`config.mk`:
```
export PLATFORM = ihp-sg13g2
export DESIGN_NAME = axis_uart_arbiter
export DESIGN_NICKNAME = d
export VERILOG_FILES = /design/src/rtl/axis_uart_arbiter.sv
export SDC_FILE = /design/constraint.sdc
export NUM_CORES = 1
export LEC_CHECK = 0
export ABC_AREA = 1
export BUFFER_PORTS_ARGS = -buffer_cell sg13g2_buf_4
export CAP_MARGIN = 20
export CORE_AREA = 20 20 83 86
export CTS_CLUSTER_DIAMETER = 150
export DETAILED_ROUTE_END_ITERATION = 8
export DIE_AREA = 0 0 103 106
export GPL_ROUTABILITY_DRIVEN = 0
export RECOVER_POWER = 50
export SLEW_MARGIN = 15
export SYNTH_ARGS = -nofsm -noshare
export SYNTH_HDL_FRONTEND = slang
export SYNTH_SLANG_ARGS = --single-unit
```
`constraint.sdc`:
```
create_clock -name clk -period 1.83 [get_ports clk]
set_clock_uncertainty 0.05 [all_clocks]
set_input_delay 0.2745 -clock clk [delete_from_list [all_inputs] [get_ports clk]]
set_output_delay 0.2745 -clock clk [all_outputs]
set_load 0.01 [all_outputs]
```
`src/rtl/axis_uart_arbiter.sv`:
```
// rtl/axis_uart_arbiter.sv - round-robin packet arbiter of N_CH AXI-Stream requesters onto one UART TX stream
// Optional channel-tag beat ahead of each packet when CHAN_TAG_EN is defined.
module axis_uart_arbiter #(
    parameter int N_CH   = 3,
    parameter int DATA_W = 8
) (
    input  logic                   clk,
    input  logic                   rst,
    input  logic [N_CH*DATA_W-1:0] s_tdata,
    input  logic [N_CH-1:0]        s_tvalid,
    input  logic [N_CH-1:0]        s_tlast,
    output logic [N_CH-1:0]        s_tready,
    output logic [DATA_W-1:0]      m_tdata,
    output logic                   m_tvalid,
    output logic                   m_tlast,
    input  logic                   m_tready,
    output logic [N_CH-1:0]        grant,
    output logic                   busy
);
    localparam int CW = $clog2(N_CH);
    localparam logic [CW-1:0] LAST_RST = CW'(N_CH - 1);

`ifdef CHAN_TAG_EN
    typedef enum logic [1:0] {S_IDLE, S_TAG, S_PASS} state_t;
`else
    typedef enum logic [1:0] {S_IDLE, S_PASS} state_t;
`endif

    state_t            state_q, state_d;
    logic [N_CH-1:0]   grant_q, grant_d;
    logic [CW-1:0]     gidx_q, gidx_d;
    logic [CW-1:0]     last_ch_q, last_ch_d;

    logic [CW-1:0]     win;
    logic              found;
    int                idx;
    logic [DATA_W-1:0] sel_data;
    logic              sel_valid;
    logic              sel_last;

    // Round-robin scan starts just after the previous owner and wraps modulo N_CH.
    always_comb begin
        win   = '0;
        found = 1'b0;
        idx   = 0;
        for (int k = 1; k <= N_CH; k++) begin
            idx = (int'(last_ch_q) + k) % N_CH;
            if (!found && s_tvalid[CW'(idx)]) begin
                found = 1'b1;
                win   = CW'(idx);
            end
        end
    end

    always_comb begin
        sel_data  = '0;
        sel_valid = 1'b0;
        sel_last  = 1'b0;
        for (int i = 0; i < N_CH; i++) begin
            if (gidx_q == CW'(i)) begin
                sel_data  = s_tdata[i*DATA_W +: DATA_W];
                sel_valid = s_tvalid[i];
                sel_last  = s_tlast[i];
            end
        end
    end

    always_comb begin
        state_d   = state_q;
        grant_d   = grant_q;
        gidx_d    = gidx_q;
        last_ch_d = last_ch_q;
        s_tready  = '0;
        m_tdata   = '0;
        m_tvalid  = 1'b0;
        m_tlast   = 1'b0;
        case (state_q)
            S_IDLE: begin
                if (found) begin
                    grant_d      = '0;
                    grant_d[win] = 1'b1;
                    gidx_d       = win;
`ifdef CHAN_TAG_EN
                    state_d      = S_TAG;
`else
                    state_d      = S_PASS;
`endif
                end
            end
`ifdef CHAN_TAG_EN
            S_TAG: begin
                m_tvalid = 1'b1;
                m_tdata  = DATA_W'(8'hF0) | DATA_W'(gidx_q);
                if (m_tready) begin
                    state_d = S_PASS;
                end
            end
`endif
            S_PASS: begin
                m_tdata  = sel_data;
                m_tvalid = sel_valid;
                m_tlast  = sel_last;
                s_tready = grant_q & {N_CH{m_tready}};
                if (sel_valid && m_tready && sel_last) begin
                    state_d   = S_IDLE;
                    grant_d   = '0;
                    last_ch_d = gidx_q;
                end
            end
            default: begin
                state_d = S_IDLE;
                grant_d = '0;
            end
        endcase
        // Handshake outputs stay quiet while reset is held, even before the first reset edge.
        if (rst) begin
            s_tready = '0;
            m_tvalid = 1'b0;
            m_tlast  = 1'b0;
        end
    end

    always_ff @(posedge clk) begin
        if (rst) begin
            state_q   <= S_IDLE;
            grant_q   <= '0;
            gidx_q    <= '0;
            last_ch_q <= LAST_RST;
        end else begin
            state_q   <= state_d;
            grant_q   <= grant_d;
            gidx_q    <= gidx_d;
            last_ch_q <= last_ch_d;
        end
    end

    assign grant = grant_q;
    assign busy  = (state_q != S_IDLE);

endmodule

```
==> metrics, run 1 <==
Slowest-stage cell, CP=dfrbpq_1; RSZ-0062 raised after global routing=false; Min-Delay Endpoint=grant[0]$_SDFFE_PP0P_; hold buffers post-CTS=0; critical path cell sequence=nor2_1, buf_1, nand2_2, o21ai_1, a21oi_2, nor3_1, buf_4; DR top layer=Metal4; DR iter-0 viols=62; crit path buf inv count=2; Crit. End Element=output pin; Layout Nets=216; max_slew headroom=87.5%; # DRC=0; first-pass GRT wire length=6260 um; TAP cells=0; I/O Buffers=49; Clock Sinks=8; clk slew on worst S/H paths=0.05 ns; outcome=finished clean; path depth of the worst reg2reg path=9; largest net degree at the start of global routing=9; hold crit path type=in2reg; Routed WL=4090 um; Initial Util=36.0%; Synth cell types=25; CP arrival=1.08 ns; reg2reg end=grant[2]$_SDFFE_PP0P_; Ant. Diodes=0; DP Area=2140 um^2; Vias/cell=5.37; reg2reg start=gidx_q[1]$_SDFFE_PP0P_; Pre-antenna DRT Iters=4; Die W=103 um; Worst-Margin Slew=0.313 ns; max-fanout violation count=0; delay-heaviest family, CP=buffers and inverters; final setup margin=0.428 ns; Worst path depth=7; Top-Level Pins=50; initial antenna violation count=0; gr usage total=5.21%; crit-path max FO=8; setup tns final=0 ns; sequential element share of the synthesized area=28.8%; hold path start=rst; Mean Syn Cell Area=11.3 um^2; number of synthesis warnings=1; vias post-DR=972; H-tree depth=1; Hold Worst Slack=0.228 ns; Final Critical Period=1.40 ns; vias in the first global route=936; Core ar.=3770 um^2; Final period util=76.6%; Antenna Nets Post-Route=0; post-CTS setup buffer count=0; hold path depth=2; Primary FF master, synth=dfrbpq_1; CTS tree=done; DR WL Metal4=70 um; gr ovfl total=0; die footprint=10,900 um^2; Die Span Y=106 um; pwr dens=240 nW/um^2; wire per inst=22.6 um; Max Slew Vio Count=0; total CTS buffers=3; Peak VDD IR=0.00276 V; post-CTS sizing=0; flop2flop setup slack=0.44 ns; wl on Metal2=2140 um; WP data required=1.51 ns; final instance area=2120 um^2; clk root buf=buf_2; maxcap violations=0; largest buffer count on any clock path=2; area growth from synthesis to layout=56.2%; final-report setup violation count=0; wire length on Metal3=1880 um; DP Worst Slack=0.608 ns; Final Hold Viols=0; Crit Path Class=reg2out; HPWL after DPL=3640 um; Worst-Skew Late Latency=0.15 ns; fraction of layout instances using a drive strength above 1=30.4%; Leakage=0.116 uW; Final Util=56.3%; std cell rows=16; f_max=713 MHz; Worst setup SP type=register; synthesized area=1360 um^2; Worst path max stage delay=0.23 ns; Synth Register Bits=8; Synth Instances=120; crit path from=gidx_q[1]$_SDFFE_PP0P_
-- power by group --
group | internal (uW) | total, uW | switching (uW)
clock network | 32.4 | 67.9 | 35.4
registers | 251 | 261 | 10.2
logic | 92.1 | 181 | 88.5
total | 375 | 510 | 134
-- state kept, by name, indices dropped and copies added (netlist names) --
signal / cells
grant: 3
state_q: 1
gidx_q: 2
last_ch_q: 2
-- cells in the mapped netlist, types with 2 or more instances --
library cell / number / area, um^2
nor4_1: 3 / 32.7
a22oi_1: 7 / 75.9
inv_1: 11 / 59.9
nor2_2: 3 / 32.7
nor2_1: 15 / 109
nand2_1: 24 / 174
o21ai_1: 3 / 27.2
dfrbpq_1: 8 / 392
nand2_2: 5 / 54.4
nor2b_1: 4 / 36.3
inv_2: 3 / 21.8
nand3_1: 8 / 72.6
nor3_1: 2 / 18.1
a21oi_1: 13 / 118
-- worst max-delay path by stage --
stage / to / slack [ns]
finish: m_tvalid / 0.43
floorplan: grant[1]$_SDFFE_PP0P_ / 0.79
global route: grant[2]$_SDFFE_PP0P_ / 0.27
detailed placement: grant[2]$_SDFFE_PP0P_ / 0.61
global placement: grant[0]$_SDFFE_PP0P_ / 0.61
CTS: m_tvalid / 0.44
-- cell type report --
type                    count  area [um^2]
fillers                   227         1650
multi-input cells          95          842
repair buffers             52          711
flip-flops and latches      8          392
inverters                  15         92.5
tie cells                   8         58.1
clock buffers               3         27.2
-- cells in the final DEF (no fill, tap or decap), types with 3 or more instances in the layout --
master,instances
nand2_1,25
nor3_1,3
dlygate4sd2_1,5
nor2b_1,4
buf_2,3
buf_4,41
dfrbpq_1,8
a21oi_1,13
nor4_1,3
nor2_1,17
a22oi_1,7
nand3_1,8
buf_1,6
inv_1,11
o21ai_1,3
nand2_2,4
tiehi,8
inv_2,3
-- stage by stage --
step / std cells / power (uW)
after global placement: 178 / 453
after CTS: 181 / 522
final: 181 / 510
after floorplan: 127 / 352
after detailed placement: 178 / 455
after global routing: 181 / 540
-- cells by family (layout without fill, tap and decap cells) --
| logic type | Yosys count | in the layout | synth area share [%] |
|---|---|---|---|
| buf+inv | 16 | 70 | 7.34 |
| xor+xnor | 2 | 2 | 2.14 |
| other cells | 1 | 8 | 0.534 |
| simple gates | 68 | 68 | 42.7 |
| compound gates | 25 | 25 | 18.4 |
| flops | 8 | 8 | 28.8 |
-- metal layers --
metal | vias up | global-route usage [%]
Metal5 | - | 0
Metal4 | 0 | 0
Metal3 | 11 | 7.87
Metal2 | 442 | 13.9
Metal1 | 519 | -
(Power assumes the default switching activity.)
==> inputs of run 2 (changes only) <==
==> constraint.sdc (replaced) <==
create_clock -name clk -period 1.4 [get_ports clk]
set_clock_uncertainty 0.05 [all_clocks]
set_input_delay 0.21 -clock clk [delete_from_list [all_inputs] [get_ports clk]]
set_output_delay 0.21 -clock clk [all_outputs]
set_load 0.01 [all_outputs]
==> run 2 against run 1 <==
  * Setup slack worse by 0.28 ns
  * Sequential share of layout area shrank 0.31 points
  * First-iteration DRC count decreased by 19%
  * Non-clock buffer count increased by 1
  * Core utilization rose by 0.96 points
  * Via count up 0.41%
  * Sequential power up 31%
  * Final area is 1.7% higher
  * Critical path depth is 2 lower
  * Routed wire length up 1.3%
  * Flip-flop and latch count unchanged
  * Critical endpoint is now m_tdata[3]
  * Largest power group unchanged
  * Highest routed layer unchanged
==> metrics, run 2 (same netlist as run 1, synthesis figures left out) <==
Die Span Y=106 um (unchanged); Hold Worst Slack=0.159 ns (was 0.228 ns); GRT Max-Usage Layer=Metal2 (unchanged); initial antenna violation count=0 (unchanged); Pre-antenna DRT Iters=4 (unchanged); fraction of layout instances using a drive strength above 1=31.9% (was 30.4%); total CTS buffers=3 (unchanged); DR iter-0 viols=50 (was 62); Leakage=0.114 uW (was 0.116 uW); Max Slew Vio Count=0 (unchanged); max-fanout violation count=0 (unchanged); clk root buf=buf_2 (unchanged); Worst-Skew Late Latency=0.15 ns (about the same); most common cell after layout, fill and taps aside=buf_4 (unchanged); Crit. End Element=output pin (unchanged); Layout Nets=217 (was 216); clk slew on worst S/H paths=0.05 ns (about the same); TAP cells=0 (unchanged); hold buffers post-CTS=0 (unchanged); max_slew headroom=92.0% (was 87.5%); Ant. Diodes=0 (unchanged); Crit Path Class=reg2out (unchanged); Initial Util=36.0% (unchanged); first-pass GRT wire length=6520 um (was 6260 um); final instance area=2160 um^2 (was 2120 um^2); vias in the first global route=979 (was 936); wire per inst=22.8 um (was 22.6 um); outcome=finished clean (unchanged); die footprint=10,900 um^2 (unchanged); FF+latch area=392 um^2 (unchanged); Min-Delay Endpoint=grant[0]$_SDFFE_PP0P_ (unchanged); path depth of the worst reg2reg path=9 (unchanged); hold path depth=2 (unchanged); vias post-DR=976 (was 972); gr usage total=5.40% (was 5.21%); CTS tree=done (unchanged); Finished Layout Cells=182 (was 181); H-tree depth=1 (unchanged); f_max=797 MHz; largest net degree at the start of global routing=9 (unchanged); flop2flop setup slack=0.18 ns (was 0.44 ns); Core ar.=3770 um^2 (unchanged); reg2reg end=grant[1]$_SDFFE_PP0P_ (was grant[2]$_SDFFE_PP0P_); maxcap violations=0 (unchanged); I/O Buffers=49 (unchanged); HPWL after DPL=3670 um (was 3640 um); Worst-Margin Slew=0.202 ns (was 0.313 ns); DP Area=2140 um^2 (about the same); most frequent cells in the layout=41 x buf_4, 25 x nand2_1, 15 x nor2_1, 13 x a21oi_1, 12 x inv_1 (was 41 x buf_4, 25 x nand2_1, 17 x nor2_1, 13 x a21oi_1, 11 x inv_1); hold path start=rst (unchanged); gr ovfl total=0 (unchanged); Top-Level Pins=50 (unchanged); Final Hold Viols=0 (unchanged); Vias/cell=5.36 (was 5.37); Final Critical Period=1.25 ns; CP arrival=0.99 ns (was 1.08 ns); crit path from=gidx_q[1]$_SDFFE_PP0P_ (unchanged); std cell rows=16 (unchanged); RSZ-0062 raised after global routing=false (unchanged); largest buffer count on any clock path=2 (unchanged); Metal3 GRT Util=8.03% (was 7.87%); FILL cells=226 (was 227); Multi-input gate area=856 um^2 (was 842 um^2); post-CTS setup buffer count=0 (unchanged); final-report setup violation count=0 (unchanged); Routed WL=4150 um (was 4090 um); # DRC=0 (unchanged); area growth from synthesis to layout=58.9% (was 56.2%); setup tns final=0 ns (unchanged); Peak VDD IR=0.00222 V (was 0.00276 V); pwr dens=313 nW/um^2 (was 240 nW/um^2); Worst setup SP type=register (unchanged); Antenna Nets Post-Route=0 (unchanged); Metal2 Track Usage GR=14.6% (was 13.9%); placed cell count=179 (was 178); reg2reg start=gidx_q[1]$_SDFFE_PP0P_ (unchanged); WP data required=1.14 ns (was 1.51 ns); hold crit path type=in2reg (unchanged); max reg flops=3 (unchanged); grt Metal4 use=0% (unchanged); crit-path max FO=7 (was 8); Final period util=89.6%; Die W=103 um (unchanged); Clock Sinks=8 (unchanged)
==> run 2: changes by cell type in the layout (fill, tap and decap cells not counted), sizes merged <==
cell	before	now
dlygate4sd1	0	1
buf	50	49
dlygate4sd2	5	6
==> run 2: power by group <==
| part | total (uW) | switching, uW | internal (uW) |
|---|---|---|---|
| clock | 91.9 | 49.5 | 42.4 |
| sequential | 341 | 13.3 | 328 |
| combinational | 243 | 117 | 125 |
| total | 676 | 180 | 495 |
==> run 2: area by class of cell <==
type / count / area share (%)
Inverter: 15 / 4.20
Clock buffer: 3 / 1.26
Tie cell: 8 / 2.69
Sequential cell: 8 / 18.2
Multi-Input combinational cell: 95 / 39.7
Timing Repair Buffer: 53 / 34.0
==> run 2: per-stage QoR <==
stage,power [uW],setup slack [ns],utilization (%)
floorplan,460,0.361,-
detailed placement,595,0.230,56.8
global route,716,0.0152,57.2
CTS,686,0.109,57.5
finish,676,0.145,57.2
global placement,592,0.239,56.8
==> run 2: how the worst max path moves through the flow <==
stage | to | slack, ns
global placement | grant[1]$_SDFFE_PP0P_ | 0.24
CTS | m_tdata[3] | 0.11
detailed placement | last_ch_q[1]$_SDFFE_PP1P_ | 0.23
global route | m_tdata[3] | 0.02
finish | m_tdata[3] | 0.15
floorplan | grant[1]$_SDFFE_PP0P_ | 0.36
==> run 2: worst max-delay path: stages, from the launching register on <==
cell	delay (ns)
dfrbpq_1	0.24
nor2_2	0.17
buf_1	0.15
a22oi_1	0.08
a21oi_1	0.09
buf_4	0.12
==> run 2: timing repair <==
action / 4_1_cts / 5_1_grt
resized for setup: 0 / 1
hold endpoints to repair: 0 / 0
setup endpoints to repair: 0 / 1
==> run 2: metal layers <==
metal   routed length [um]  vias to the layer above
Metal5                   0                        -
Metal4                  99                        0
Metal3                1870                       24
Metal1                   -                      520
Metal2                2180                      432
